[src/rtl/sha3_pkg.sv]
// Shared constants, state encoding and pad-block helper for the SHA-3 absorb-block assembler.
package sha3_pkg;

  localparam int DATA_W    = 16;
  localparam int RATE_BITS = 1088;
  localparam int WORDS     = RATE_BITS / DATA_W;
  localparam int IDX_W     = $clog2(WORDS);

  localparam logic [DATA_W-1:0] PAD_WORD   = 16'h0003;
  localparam logic [3:0]        PAD_NIBBLE = 4'h3;

  typedef enum logic [1:0] {
    FILL = 2'd0,
    PADW = 2'd1,
    EMIT = 2'd2
  } blk_state_t;

  // Block carrying only the trailing pad: word0 = pad nibble, final pad bit in the MSB.
  function automatic logic [RATE_BITS-1:0] pad_only_block();
    logic [RATE_BITS-1:0] b;
    b                = '0;
    b[DATA_W-1:0]    = {{(DATA_W-4){1'b0}}, PAD_NIBBLE};
    b[RATE_BITS-1]   = 1'b1;
    return b;
  endfunction

endpackage

[src/rtl/sha3_block_asm.sv]
// Packs padded 16-bit stream words into one rate-wide block for the Keccak core, one block at a time.
// Optional sticky illegal-tuser flag blk_err is built only when SHA3_BLK_ERR_EN is defined.
module sha3_block_asm
  import sha3_pkg::*;
(
  input  logic                 ACLK,
  input  logic                 ARESETn,
  input  logic [DATA_W-1:0]    s_axis_tdata,
  input  logic                 s_axis_tvalid,
  output logic                 s_axis_tready,
  input  logic                 s_axis_tlast,
  input  logic [3:0]           s_axis_tuser,
  output logic [RATE_BITS-1:0] blk_data,
  output logic                 blk_valid,
  input  logic                 blk_ready,
  output logic                 blk_last
`ifdef SHA3_BLK_ERR_EN
  ,
  output logic                 blk_err
`endif
);

  blk_state_t           r_state;
  logic [IDX_W-1:0]     r_idx;
  logic [RATE_BITS-1:0] r_blk;
  logic                 r_valid;
  logic                 r_last;
  logic                 r_pad_pend;

  logic                 w_hs_in;
  logic                 w_full;
  logic                 w_at_end;
  logic                 w_pad_deferred;
  logic [IDX_W-1:0]     w_idx_nx;
  logic [RATE_BITS-1:0] w_fill_blk;

  assign s_axis_tready = (r_state == FILL);
  assign w_hs_in       = s_axis_tvalid && s_axis_tready;

  // tuser 5..15 is treated exactly like a full final word.
  assign w_full         = (s_axis_tuser >= 4'd4);
  assign w_at_end       = (r_idx == IDX_W'(WORDS - 1));
  assign w_pad_deferred = s_axis_tlast && w_full && w_at_end;
  assign w_idx_nx       = r_idx + 1'b1;

  always_comb begin
    w_fill_blk = r_blk;
    w_fill_blk[r_idx*DATA_W +: DATA_W] = s_axis_tdata;
    if (s_axis_tlast && !w_pad_deferred) begin
      if (w_full) begin
        w_fill_blk[w_idx_nx*DATA_W +: DATA_W] = PAD_WORD;
      end
      w_fill_blk[RATE_BITS-1] = 1'b1;
    end
  end

  always_ff @(posedge ACLK or negedge ARESETn) begin
    if (!ARESETn) begin
      r_state    <= FILL;
      r_idx      <= '0;
      r_blk      <= '0;
      r_valid    <= 1'b0;
      r_last     <= 1'b0;
      r_pad_pend <= 1'b0;
    end else begin
      case (r_state)
        FILL: begin
          if (w_hs_in) begin
            r_blk <= w_fill_blk;
            if (s_axis_tlast || w_at_end) begin
              r_state    <= EMIT;
              r_valid    <= 1'b1;
              r_last     <= s_axis_tlast && !w_pad_deferred;
              r_pad_pend <= w_pad_deferred;
            end else begin
              r_idx <= w_idx_nx;
            end
          end
        end
        PADW: begin
          r_blk      <= pad_only_block();
          r_last     <= 1'b1;
          r_valid    <= 1'b1;
          r_pad_pend <= 1'b0;
          r_state    <= EMIT;
        end
        EMIT: begin
          if (blk_ready) begin
            r_blk   <= '0;
            r_idx   <= '0;
            r_valid <= 1'b0;
            r_last  <= 1'b0;
            r_state <= r_pad_pend ? PADW : FILL;
          end
        end
        default: r_state <= FILL;
      endcase
    end
  end

  assign blk_data  = r_blk;
  assign blk_valid = r_valid;
  assign blk_last  = r_last;

`ifdef SHA3_BLK_ERR_EN
  logic r_err;

  always_ff @(posedge ACLK or negedge ARESETn) begin
    if (!ARESETn) begin
      r_err <= 1'b0;
    end else if (w_hs_in && s_axis_tlast && (s_axis_tuser > 4'd4)) begin
      r_err <= 1'b1;
    end
  end

  assign blk_err = r_err;
`endif

endmodule
[config.mk]
export PLATFORM = asap7
export DESIGN_NAME = sha3_block_asm
export DESIGN_NICKNAME = d
export VERILOG_FILES = /design/src/rtl/sha3_pkg.sv /design/src/rtl/sha3_block_asm.sv
export SDC_FILE = /design/constraint.sdc
export NUM_CORES = 2
export LEC_CHECK = 0
export BUFFER_PORTS_ARGS = -buffer_cell BUFx4_ASAP7_75t_R
export CAP_MARGIN = 10
export CORE_UTILIZATION = 50
export CORNER = BC
export DETAILED_ROUTE_END_ITERATION = 12
export PLACE_DENSITY_LB_ADDON = 0.08
export RECOVER_POWER = 25
export SLEW_MARGIN = 10
export SYNTH_ARGS = -nofsm -noshare
export SYNTH_HDL_FRONTEND = slang
export SYNTH_SLANG_ARGS = --single-unit
[constraint.sdc]
# times in ps, capacitances in fF
create_clock -name ACLK -period 713 [get_ports ACLK]
set_input_delay 71.3 -clock ACLK [delete_from_list [all_inputs] [get_ports ACLK]]
set_output_delay 71.3 -clock ACLK [all_outputs]
set_load 3 [all_outputs]
==> metrics.txt <==
RSZ-0062 raised after global routing=no; Tcrit/Tclk final=0.678; Reg-to-Reg End=blk_data[932]; filler cell count=~9000; outcome=finished, violations left; largest net degree at the start of global routing=123; CTS root buf=BUFx8; Post-CTS Hold Fix Bufs=3; Die Ht=between 40 and 50 um; Multi-input gate area=321 um^2; Area Growth Syn to Fin=19.2%; Final Hold Viols=0; Min-Delay Endpoint=r_state[1]; GRT Util Overall=0.182; first-pass GRT wire length=39400 um; num rows=150; worst-path maximum fanout=44; leakage=524 nW; Synth Cell Area=approximately 830 um^2; setup slack, reg-to-reg=approximately 230 ps; crit path cell chain=INVx4, OR3x2, NAND2x2, BUFx3, NAND2x1, OA211x2; Initial DRC Count=~2200; Ports=around 1100; FMAX=between 2000 and 2500 MHz; WL/cell=about 3.6 um; Final Skew=between 10 and 15 ps; Reg2Reg Depth=6; vias after detailed routing=between 60000 and 70000; Post-CTS Setup Repair Bufs=0; Place WS=255 ps; CTS tree=done; Initial Util=0.503; total routed wirelength=between 20000 and 30000 um; Buffers on Ports=approximately 1100; 1st-pass router iterations=5; power density cells=~4800 nW/um^2; DP HPWL=just under 20000 um; Post-Syn Instances=5910; worst setup margin=229 ps; nets=roughly 7700; drt drc=0; Max-cap violations=2; Clock transition at path regs=between 15 and 20 ps; CTS H-tree lvls=2; sequential share of power=0.325; Crit-path slowest cell=NAND2x2; Crit. Startpoint=r_state[0]; sequential share of the synthesized area=0.504; Comb power frac=0.304; hold path startpoint=blk_ready; setup TNS=0 ps; Slew @ Worst Pin=about 430 ps; die width=about 43 um; minimum clock period=between 400 and 500 ps; vias in the first global route=approximately 56000; worst hold-check path type=primary input to register; grt ovf=0; number of buffers created by CTS=57; Setup crit start kind=register; antenna-violating nets left=0; Sw Ratio=0.406; GP Congestion=slightly above 0.6; Placed Instances=approximately 8000; clk sinks=between 1000 and 1500; Die Area=~1800 um^2; Req. time, crit path=between 700 and 800 ps; maximum vdd drop=approximately 2800 uV; CTS resizes=0; failing checks=max-capacitance violations, max-slew violations; Hold Path Depth=3; crit end category=register; crit path DAT=approximately 560 ps; Pins Over Slew Limit=about 280; # setup viols final=0; Post-Layout Cell Count=between 8000 and 9000; layout cell share with drive strength beyond 1=0.342; Mean Syn Cell Area=between 0.1 and 0.15 um^2; WS Path Type=register to register; Reg-to-Reg Start=r_state[0]; internal power=approximately 2.8 mW; DR vias/cell=between 8 and 9; antenna cells=0; clock insertion delay at the later pin of the skew report=about 86 ps; core box area=approximately 1600 um^2; clock tree buffer depth=3; count of distinct cell types in the synthesized netlist=44; Sw Pwr=about 1.9 mW; Clk pwr share=0.371; Max-Slew Margin vs Limit=-0.353; Sequential cell area=roughly 420 um^2; Synth Register Bits=1100; CP max stage delay=about 120 ps; Yosys warning count=1
-- cell families after synthesis --
kind of cell | share of synthesized area
XOR/XNOR | 0.00116
AND/OR/NAND/NOR | 0.184
flip-flops | 0.504
AO/OA/AOI/OAI | 0.202
buffers and inverters | 0.109
other | 0.0000528
-- worst max path at each step --
stage / endpoint / slack (ps) / depth (start not counted)
after detailed placement: blk_data[508] / 255 / 7
after global routing: blk_data[931] / 226 / 6
final: blk_data[932] / 229 / 6
after global placement: blk_data[937] / 259 / 7
after floorplan: blk_data[485] / 468 / 8
after CTS: blk_data[511] / 253 / 6
-- layout by cell type, fill, tap and decap left out, drive strengths merged, types with 52 or more instances in the layout --
master        n
AND4         52
AO21        193
DFFASRHQN  1100
OA211       825
OA21        185
NAND2       858
INV        1126
BUF        1232
AND3        280
TIEHI      1100
AO32        128
NOR2         97
AND2        299
-- power groups by stage --
stage	clock network, mW	registers [mW]	logic (mW)
6_report	1.75	1.53	1.43
5_1_grt	1.80	1.53	1.47
4_1_cts	1.74	1.53	1.40
3_5_place_dp	0	1.57	1.40
3_3_place_gp	0	1.57	1.39
2_1_floorplan	0	1.55	1.04
-- through the flow --
stage | hold WS (ps) | util | power [mW] | cell area (um^2)
2_1_floorplan | 36.9 | - | 2.58 | 876
3_3_place_gp | 38.4 | 0.584 | 2.96 | 962
3_5_place_dp | 38.8 | 0.584 | 2.96 | 962
4_1_cts | 3.18 | 0.599 | 4.67 | 987
5_1_grt | 3.13 | 0.599 | 4.80 | 987
6_report | 10.7 | 0.599 | 4.71 | 987
-- critical path, delay by kind of cell, from the launching register on --
kind	cells	cell delay, ps
flops	1	70
simple gates	3	234
compound gates	1	46
buf+inv	2	75
-- final cells by class --
class | instances | area share
Clock buffer | 83 | 0.0222
Clock inverter | 18 | 0.00222
Inverter | 1110 | 0.0493
Multi-Input combinational cell | 3174 | 0.325
Sequential cell | 1100 | 0.423
Tap cell | 376 | 0.0111
Tie cell | 1100 | 0.0488
Timing Repair Buffer | 1149 | 0.119
-- metal layers --
layer / GRT usage / part of all wire / vias to the layer above / wire, um
M6: 0 / 0.00038 / 0 / 11
M1: - / - / 21787 / -
M5: 0.0421 / 0.042 / 12 / 1220
M7: 0 / 0 / - / 0
M3: 0.349 / 0.46 / 7168 / 13300
M2: 0.414 / 0.31 / 37740 / 9000
M4: 0.0966 / 0.19 / 993 / 5380
-- state kept, by name (all words and copies together) (netlist names) --
name / flops
r_state: 2
r_pad_pend: 1
r_idx: 7
blk_data: 1088
blk_last: 1
blk_valid: 1
-- synth_stat cells (all sizes together) --
cell       instances  area (um^2)
OA211            825         96.2
NAND2            858         75.2
AOI22              3        0.437
DFFASRHQN       1100          417
AOI21             22         2.57
XOR2               1        0.160
AND4              52         5.34
AND3             280         24.5
AND5              13         1.69
OAI21             30         3.50
OAI22              7         1.02
NOR2              97         8.49
AOI221             1        0.204
OA31               1        0.219
AO22               7        0.919
AND2             299         26.2
OR4               36         3.67
NAND3              4        0.642
BUF              525         41.6
OR5               13         1.52
AOI211             4        0.700
OA21             185         18.9
NOR3               1        0.160
TIEHI              1       0.0437
INV             1110         48.6
AO211             40         9.33
AO21             193         16.9
OR3               34         2.99
OA22               1        0.146
AO33               2        0.292
XNOR2              5        0.802
AO32             128         14.9
AO221              5        0.729
OR2               27         2.36
Note: power is estimated with default switching activity, not from simulation.
